--- src/rtl/spi_pkg.sv ---
`default_nettype none
// +----------------------------------------------------------------------+
// | Module : spi_pkg                                                      |
// | Desc   : Shared constants and types for the SPI receive path.         |
// | Rev    : 1.0  initial release                                         |
// +----------------------------------------------------------------------+
package spi_pkg;

  // Native frame length of the SPI receiver.
  localparam int SPI_WORD_W = 16;

  // One received SPI word.
  typedef logic [SPI_WORD_W-1:0] spi_word_t;

  // Bit-counter width for a given frame length (at least one bit).
  function automatic int spi_cnt_w(input int data_w);
    return (data_w > 2) ? $clog2(data_w) : 1;
  endfunction

endpackage : spi_pkg
`default_nettype wire

--- src/rtl/spi_shift_in.sv ---
`default_nettype none
// +----------------------------------------------------------------------+
// | Module : spi_shift_in                                                 |
// | Desc   : Serial-in shift register and modulo-DATA_W bit counter.      |
// |          Flags the edge that completes a word and presents the       |
// |          completed word combinationally on that edge.                |
// | Rev    : 1.0  initial release                                         |
// +----------------------------------------------------------------------+
module spi_shift_in
  import spi_pkg::*;
#(
  parameter int DATA_W    = SPI_WORD_W,
  parameter bit MSB_FIRST = 1'b1
) (
  input  logic              i_clk,
  input  logic              i_reset,
  input  logic              i_cs_n,
  input  logic              i_mosi,
  output logic [DATA_W-1:0] o_word,
  output logic              o_done
);

  localparam int              CNT_W    = spi_cnt_w(DATA_W);
  localparam logic [CNT_W-1:0] c_last  = CNT_W'(DATA_W - 1);
  localparam logic [CNT_W-1:0] c_one   = CNT_W'(1);

  logic [DATA_W-1:0] shift_q, shift_d;
  logic [CNT_W-1:0]  cnt_q,   cnt_d;
  logic [DATA_W-1:0] w_shifted;
  logic              w_last;

  // Bit ordering: MSB-first shifts left into bit 0, LSB-first shifts right
  // into the top bit, so after DATA_W bits the first bit sits at the far end.
  generate
    if (MSB_FIRST) begin : g_msb_first
      assign w_shifted = {shift_q[DATA_W-2:0], i_mosi};
    end else begin : g_lsb_first
      assign w_shifted = {i_mosi, shift_q[DATA_W-1:1]};
    end
  endgenerate

  assign w_last = (cnt_q == c_last);

  // Next-state: shift and count while selected; clear count when deselected.
  always_comb begin
    shift_d = shift_q;
    cnt_d   = cnt_q;
    o_done  = 1'b0;
    if (!i_cs_n) begin
      shift_d = w_shifted;
      o_done  = w_last;
      cnt_d   = w_last ? '0 : (cnt_q + c_one);
    end else begin
      cnt_d   = '0;
    end
  end

  assign o_word = w_shifted;

  // State registers with asynchronous clear.
  always_ff @(posedge i_clk or posedge i_reset) begin
    if (i_reset) begin
      shift_q <= '0;
      cnt_q   <= '0;
    end else begin
      shift_q <= shift_d;
      cnt_q   <= cnt_d;
    end
  end

endmodule : spi_shift_in
`default_nettype wire

--- src/rtl/spi_rx16.sv ---
`default_nettype none
// +----------------------------------------------------------------------+
// | Module : spi_rx16                                                     |
// | Desc   : SPI slave receive-only deserialiser. Holds the last complete |
// |          word on spi_data; runs entirely on spi_clk.                 |
// |          Optional macro SPI_RX16_VALID_EN adds a one-cycle spi_valid |
// |          strobe on each completed word.                              |
// | Rev    : 1.0  initial release                                         |
// +----------------------------------------------------------------------+
module spi_rx16
  import spi_pkg::*;
#(
  parameter int DATA_W    = SPI_WORD_W,
  parameter bit MSB_FIRST = 1'b1
) (
  input  logic              spi_clk,
  input  logic              reset,
  input  logic              spi_cs,
  input  logic              spi_mosi,
  output logic [DATA_W-1:0] spi_data
`ifdef SPI_RX16_VALID_EN
  ,
  output logic              spi_valid
`endif
);

  logic [DATA_W-1:0] w_word;
  logic              w_done;
  logic [DATA_W-1:0] spi_data_q, spi_data_d;

  spi_shift_in #(
    .DATA_W    (DATA_W),
    .MSB_FIRST (MSB_FIRST)
  ) u_shift_in (
    .i_clk   (spi_clk),
    .i_reset (reset),
    .i_cs_n  (spi_cs),
    .i_mosi  (spi_mosi),
    .o_word  (w_word),
    .o_done  (w_done)
  );

  // Output word only moves on the completing edge; partial frames never leak.
  always_comb begin
    spi_data_d = spi_data_q;
    if (w_done) begin
      spi_data_d = w_word;
    end
  end

  // Output latch with asynchronous clear.
  always_ff @(posedge spi_clk or posedge reset) begin
    if (reset) begin
      spi_data_q <= '0;
    end else begin
      spi_data_q <= spi_data_d;
    end
  end

  assign spi_data = spi_data_q;

`ifdef SPI_RX16_VALID_EN
  logic spi_valid_q, spi_valid_d;

  // Strobe is the registered completion flag, so it lasts one spi_clk cycle.
  always_comb begin
    spi_valid_d = w_done;
  end

  // Valid strobe register with asynchronous clear.
  always_ff @(posedge spi_clk or posedge reset) begin
    if (reset) begin
      spi_valid_q <= 1'b0;
    end else begin
      spi_valid_q <= spi_valid_d;
    end
  end

  assign spi_valid = spi_valid_q;
`endif

endmodule : spi_rx16
`default_nettype wire

--- config.mk ---
export PLATFORM = asap7
export DESIGN_NAME = spi_rx16
export DESIGN_NICKNAME = d
export VERILOG_FILES = /design/src/rtl/spi_pkg.sv /design/src/rtl/spi_shift_in.sv /design/src/rtl/spi_rx16.sv
export SDC_FILE = /design/constraint.sdc
export NUM_CORES = 1
export LEC_CHECK = 0
export BUFFER_PORTS_ARGS = -buffer_cell BUFx2_ASAP7_75t_R
export CAP_MARGIN = 20
export CORE_MARGIN = 1
export CORE_UTILIZATION = 50
export CORNER = WC
export CTS_CLUSTER_DIAMETER = 40
export DETAILED_ROUTE_END_ITERATION = 8
export PLACE_DENSITY = 0.71
export SLEW_MARGIN = 20
export SYNTH_ARGS = -nofsm -noshare
export SYNTH_HDL_FRONTEND = slang
export SYNTH_HIERARCHICAL = 1
export SYNTH_MINIMUM_KEEP_SIZE = 0
export SYNTH_SLANG_ARGS = --single-unit
--- constraint.sdc ---
# times in ps, capacitances in fF
create_clock -name spi_clk -period 435 [get_ports spi_clk]
set_input_delay 21.75 -clock spi_clk [delete_from_list [all_inputs] [get_ports spi_clk]]
set_output_delay 21.75 -clock spi_clk [all_outputs]
set_load 1 [all_outputs]
Yosys cells after proc, flatten, opt, wreduce, memory -nomap -nowiden:

Index checks and enable logic that the tools add are counted.

* bits in registers: 35
* output and inout bits: 16

* $add $sub $neg: 1
* equality and inequality tests: 1
* mux-type cells: 3

Operator list (count)
* 4-bit two-way mux: 2
* 4-bit by 1-bit adder with 4-bit output (second input constant): 1
* 4-bit == test (second input constant): 1
* 1-bit two-way mux: 1

Logic depth before layout (Yosys ltp):

Gate-level depths: netlist (run 1).

* word-level depth: 3
* mapped depth: 6

Modules after synthesis:

Netlist (run 1), hierarchy kept.

Modules (own cells, without submodules)
* spi_shift_in: instances 1, cells each 81, area an instance 12.247 um^2, seq. area each 7.203 um^2
* spi_rx16: instances 1, cells each 85, area an instance 10.964 um^2, seq. area each 6.065 um^2

Worst setup path before layout (run 1):

Ideal clock, no wire load.

* path kind: reg2reg
* start: reg u_shift_in.cnt_q[0]
* end: reg spi_data_q[0], in the netlist spi_data[0]
* setup time: 34.0 ps
* arrival: 319.0 ps
* setup slack: 82.0 ps
* cell stages (with the launch flop): 6
* buffers on the path: 1
* cells stage by stage: DFFASRHQNx1 -> OR3x1 -> OR3x1 -> INVx2 -> BUFx3 -> OA21x2

* word-level cells in the longest chain between the ends: 2

Ends and longest elaborated chain
* from (decl): line spi_shift_in.sv:28 `logic [CNT_W-1:0] cnt_q, cnt_d;`
* from (signal assigned): line spi_shift_in.sv:67 `cnt_q <= cnt_d;`
* 4-bit == test: line spi_shift_in.sv:42 `assign w_last = (cnt_q == c_last);`
* 1-bit two-way mux: line spi_shift_in.sv:49 `if (!i_cs_n) begin`
* named net w_done: line spi_rx16.sv:28 `logic w_done;`
* to (signal assigned): line spi_rx16.sv:56 `spi_data_q <= spi_data_d;`
* to (decl): line spi_rx16.sv:29 `logic [DATA_W-1:0] spi_data_q, spi_data_d;`

The timed path passes the listed nets, and every way through them passes these cells.
A chain may end at the register's enable or synchronous reset.

Worst setup path after layout (run 1):

* start: reg u_shift_in.cnt_q[0]
* end: reg spi_data_q[2], in the netlist spi_data[2]

The elaborated chain is that of the path after synthesis.

==> results of run 1 <==
[kinds of logic after synthesis]
| logic type | after synthesis | synth area share, % |
|---|---|---|
| buf+inv | 58 | 12.8 |
| simple gates | 37 | 14.2 |
| flops | 35 | 57.2 |
| compound gates | 32 | 14.1 |
| xor+xnor | 2 | 1.38 |
| other cells | 2 | 0.377 |
[Yosys cell counts, types with 2 or more instances]
master | instances | area [sq um]
TIEHIx1 | 2 | 0.0875
BUFx2 | 2 | 0.146
BUFx3 | 3 | 0.262
OR3x1 | 2 | 0.175
DFFASRHQNx1 | 35 | 13.3
BUFx6f | 2 | 0.292
INVx1 | 49 | 2.14
AND2x2 | 3 | 0.262
XOR2x2 | 2 | 0.321
NAND2x1 | 30 | 2.62
OA21x2 | 30 | 3.06
[tightest hold or removal path: cells and delay by family]
| kind | cells | cell delay (ps) |
|---|---|---|
| buffers and inverters | 4 | 113 |
[final cells by class]
| cell class | instances | area share (%) |
|---|---|---|
| sequential | 35 | 46.9 |
| multi-input combinational | 71 | 24.3 |
| inverter | 51 | 8.05 |
| timing repair buffer | 27 | 7.53 |
| tie | 35 | 5.42 |
| tap | 48 | 4.95 |
| clock buffer | 8 | 2.78 |
[power by group through the flow]
stage	Sequential [uW]	Clock (uW)	Combinational, uW
6_report	74.2	45.7	26.7
5_1_grt	74.6	49.3	28.6
4_1_cts	74.3	46.5	26.2
3_5_place_dp	76.2	0	25.7
3_3_place_gp	75.9	0	25.3
2_1_floorplan	75.6	0	21.7
[path summary, 6_finish.rpt]
path	slack, ps	endpoint	cells after the start
worst max-delay path	57	spi_data[2]	5
worst min-delay path	8	u_shift_in/shift_q[4]	4
worst max register to register	57	spi_data[2]	5
worst min register to register	99	u_shift_in/shift_q[7]	2
max in group asynchronous	302	u_shift_in/cnt_q[2]	6
min in group spi_clk	15	spi_data[0]	5
[sequential cells by signal, indices dropped and copies added, names as in the netlist]
register,count
u_shift_in/shift_q,15
spi_data,16
u_shift_in/cnt_q,4
[metal layers]
metal  routed length (microns)  up-vias
M1                           -      557
M2                         133      731
M3                         156       60
M4                          27       16
M5                           8        0
M6                           0        0
M7                           0        -
[metrics by stage]
step | util (%) | hold slack [ps] | cells
after detailed placement | 61.6 | 61.2 | 261
after CTS | 63.9 | 13.6 | 272
after global placement | 61.6 | 59.0 | 261
final | 64.6 | 8.17 | 275
after global routing | 64.6 | 6.59 | 275
after floorplan | - | 31.6 | 199
[what timing repair did]
item | 4_1_cts | 5_1_grt
endpoints found under the setup margin | 0 | 0
hold buffers | 3 | 1
hold endpoints to repair | 18 | 5
[cells in the final DEF (no fill, tap or decap)]
cell | netlist | final
XOR2x2 | 2 | 2
AND3x1 | 1 | 1
BUFx2 | 2 | 30
AO21x1 | 1 | 1
NAND2x1 | 30 | 30
BUFx8 | 0 | 2
AND2x2 | 3 | 3
OA21x2 | 30 | 30
DFFASRHQNx1 | 35 | 35
INVx1 | 49 | 49
AND2x4 | 1 | 1
BUFx3 | 3 | 1
OR3x1 | 2 | 2
OAI21x1 | 1 | 1
TIEHIx1 | 2 | 35
INVx3 | 1 | 1
INVx2 | 1 | 1
BUFx6f | 2 | 2
==> impl_metrics.toml, run 1 <==
[clocking]
cts_resized = 0
cts_buffers = 5
postCtsSetupBuffers = 0
clkLatencyLatePin_ps = 76
cts.sinks = 35
cts-root-buf = "BUFx2"
clockBufferDepth = 2
cts_tree = "done"
clkSlewWorstSetupHoldPaths_ps = 46
cts_max_level = 2

[global_routing]
gr-total-overflow = 0
use_m2_pct = 13.7
grt_use_m3_pct = 10.6
track_usage_pct = 5.87
grt_pass1_wl_microns = 573
grt_pass1_vias = 1298
grtUsagem4_pct = 2.82
grt_max_degree = 33
busiest_layer = "M2"

[floorplanning]
ioPinCount = 20
fp.coreArea_sq_um = 43.7
die_w_microns = 8.81
die_h_microns = 8.81
rows = 24
die_area_sq_um = 77.7
initial_core_util_pct = 53.1

[setup_path]
max_stage_delay_ps = 120
end_kind = "flip-flop"
r2r_start = "u_shift_in/cnt_q[0]"
critical-path-top-delay-family = "flip-flops"
required_ps = 483
cp_max_fo = 32
critical_path.slowest_cell = "DFFASRHQNx1"
crit_start = "u_shift_in/cnt_q[0]"
cp_common_cell = "OR3x1"
cp-start-kind = "flip-flop"
worstPathArrival_ps = 426
critical_path_buf_inv_count = 2
path_cells = "OR3x1, OR3x1, INVx2, BUFx6f, OA21x2"
worstSetupPathType = "flip-flop to flip-flop"

[logic_synthesis]
synth_cell_types = 17
synth.cell_area_sq_um = 23.2
async_flop_share_pct = 100
netlist_instances = 166
yosysWarnings = 33
seq_area_frac_synth_pct = 57.2
ys_ff_latch = 35
avgSynthCellArea_sq_um = 0.140
synth_ff_type = "DFFASRHQNx1"

[placement]
gp_congestion = 0.497
postPlaceCellArea_sq_um = 27.0
pre_cts_ws_ps = 65.0
dp_hpwl_microns = 245
io_buffers = 19

[finish]
syn2layout_area_growth_pct = 21.8
nets = 230
stdcell_area_sq_um = 28.3
multi_input_comb_area_sq_um = 6.88
fillers = 229
n_antenna_cell = 0
ff_latch_area_sq_um = 13.3
drive_above_1_share_pct = 32.2

[drt]
vias = 1364
drt_iter0_markers = 37
ant_nets = 0
dr.pass1.iters = 3
routed_wl_microns = 325
wl_per_cell_microns = 1.18
vias_per_cell = 4.96
drc = 0

[sta]
setup_viol = 0
period_minus_slack_ps = 378
hold_viol_final = 0
setup_tns_ps = 0
rsz0062_at_grt = "no"
period_share_pct = 87.0
slew_headroom_pct = 36.7
setup_ws_ps = 56.5
tightestPinTransition_ps = 203
finalClockSkew_ps = 8.09
slew_violations = 0
fmax_mhz = 2640

[pwr]
comb_power_share_pct = 18.2
swShare_pct = 28.3
finalPower_uw = 147
peakVddDrop_mv = 1.24
p_per_area_nw_per_um2 = 5190
cell_internal_pwr_uw = 105
p_clk_share_pct = 31.2
p_leak_uw = 0.241
seqPwrFrac_pct = 50.6
power_switching_uw = 41.4

[worst_hold_path]
hold_path_class = "input port to asynchronous set/reset pin"

[flow_run]
maxCapViolCount = 0

[status]
status = "completed"
(Power assumes the default switching activity.)
==> inputs of run 2 (changes only) <==
Settings changed: CORE_UTILIZATION 50 to 31, PLACE_DENSITY 0.71 to unset.
==> run 2 against run 1 <==
Compared with the run above: clock skew is 0.12 ps higher; non-clock buffer count rose by 1; flip-flop and latch count did not move; maximum frequency rose by 4.1%; wire length is 5.5% lower; global-route usage is 2.2 points lower; final area rose by 2.0%; power up 1.2%.
==> impl_metrics.toml, run 2 (synthesized netlist as in run 1, its figures left out) <==
[drt]
m4_length_microns = 26
wl_m2_microns = 128
ant_nets = 0
wl_per_cell_microns = 1.06
drc = 0
vias = 1339
drt_iter0_markers = 34
vias_per_cell = 4.62
dr.pass1.iters = 2
routed-wl-m3_microns = 140
routed_wl_microns = 307

[setup_path]
worstSetupPathType = "flip-flop to flip-flop"
reg2reg_slack_ps = 71
required_ps = 487
worstPathArrival_ps = 415
rr_worst_depth = 5
cp-start-kind = "flip-flop"
reg2reg_to = "spi_data[12]"
cp_max_fo = 22
end_kind = "flip-flop"
r2r_start = "u_shift_in/cnt_q[0]"

[sta]
hold_viol_final = 0
setup_tns_ps = 0
slew_violations = 0
setup_viol = 0
fmax_mhz = 2750
tightestPinTransition_ps = 204
period_minus_slack_ps = 364
rsz0062_at_grt = "no"
period_share_pct = 83.6
slew_headroom_pct = 36.1
finalClockSkew_ps = 8.22

[clocking]
cts_max_level = 2
cts_buffers = 5
clkSlewWorstSetupHoldPaths_ps = 50
clkLatencyLatePin_ps = 77
clockBufferDepth = 2
cts_tree = "done"
cts-root-buf = "BUFx2"
postCtsSetupBuffers = 0
cts.sinks = 35

[floorplanning]
rows = 31
fp.coreArea_sq_um = 71.9
die_area_sq_um = 113
ioPinCount = 20
die_h_microns = 10.7
initial_core_util_pct = 32.3
die_w_microns = 10.7

[global_routing]
track_usage_pct = 3.70
gr-total-overflow = 0
grt_pass1_wl_microns = 524
grt_max_degree = 31
grt_pass1_vias = 1183

[pwr]
p_leak_uw = 0.246
peakVddDrop_mv = 1.14
p_per_area_nw_per_um2 = 5150

[placement]
dp_hpwl_microns = 239
gp_congestion = 0.488
io_buffers = 19
placed_cells = 278

[finish]
drive_above_1_share_pct = 32.5
layout_commonest_cell = "INVx1"
n_antenna_cell = 0
syn2layout_area_growth_pct = 24.2
nets = 231
largest_reg_flops = 16
final_cell_count_no_fill = 290
final_cell_mix = "INVx1 (49), DFFASRHQNx1 (35), TIEHIx1 (35)"

[status]
status = "completed"

[flow_run]
maxCapViolCount = 0

[worst_hold_path]
hold_path_class = "input port to asynchronous set/reset pin"
-- run 2: cell count changes in the layout (fill, tap and decap cells not counted) --
cell    change
INVx3       +1
BUFx10      +1
BUFx2       -1
BUFx4f      +1
BUFx8       -1
-- run 2: what timing repair did --
item,CTS,global route
hold buffers,4,0
endpoints found under the hold margin,24,0
gates resized for setup,0,0
-- run 2: critical path, stage by stage (launching register included) --
cell,delay [ps]
DFFASRHQNx1,120
OR3x1,64
OR3x1,52
INVx2,16
BUFx6f,41
OA21x2,42
-- run 2: cell type report --
class | count | area (sq um)
Clock inverter | 1 | 0.0729
Multi-Input combinational cell | 71 | 6.88
Tie cell | 35 | 1.53
Tap cell | 62 | 1.81
Fill cell | 393 | 43.0
Timing Repair Buffer | 28 | 2.25
Clock buffer | 7 | 0.744
Inverter | 51 | 2.27
Sequential cell | 35 | 13.3
-- run 2: power breakdown --
group / switching, uW / leakage, uW / internal (uW) / total [uW]
logic: 13.9 / 0.143 / 12.2 / 26.3
clock network: 24.5 / 0.0133 / 23.5 / 48.0
registers: 4.15 / 0.0898 / 69.8 / 74.0
-- run 2: metal layers --
metal | part of all wire [%] | vias to the layer above | GRT usage, %
M1 | - | 559 | -
M7 | 0 | - | 0
M6 | 0 | 0 | 0
M3 | 46 | 38 | 6.58
M2 | 42 | 728 | 8.17
M4 | 8.5 | 14 | 1.80
M5 | 3.6 | 0 | 1.76
-- run 2: worst max path at each step --
stage,from,end,slack [ps],cells past startpoint
floorplan,u_shift_in/cnt_q[0],spi_data[0],82,5
detailed placement,u_shift_in/cnt_q[0],spi_data[12],75,5
CTS,u_shift_in/cnt_q[0],spi_data[1],70,5
global route,u_shift_in/cnt_q[0],spi_data[7],58,5
global placement,u_shift_in/cnt_q[0],spi_data[15],80,5
finish,u_shift_in/cnt_q[0],spi_data[12],71,5
-- run 2: metrics by stage --
| stage | power [uW] | area (sq um) | utilization [%] | setup WS [ps] | hold WS, ps |
|---|---|---|---|---|---|
| finish | 148 | 28.8 | 40.1 | 71.5 | 9.62 |
| detailed placement | 102 | 27.7 | 38.6 | 75.5 | 53.7 |
| global placement | 101 | 27.5 | 38.2 | 79.6 | 61.8 |
| global route | 154 | 28.8 | 40.1 | 57.9 | 6.53 |
| floorplan | 97.3 | 24.7 | - | 82.0 | 31.6 |
| CTS | 150 | 28.8 | 40.1 | 69.7 | 8.30 |
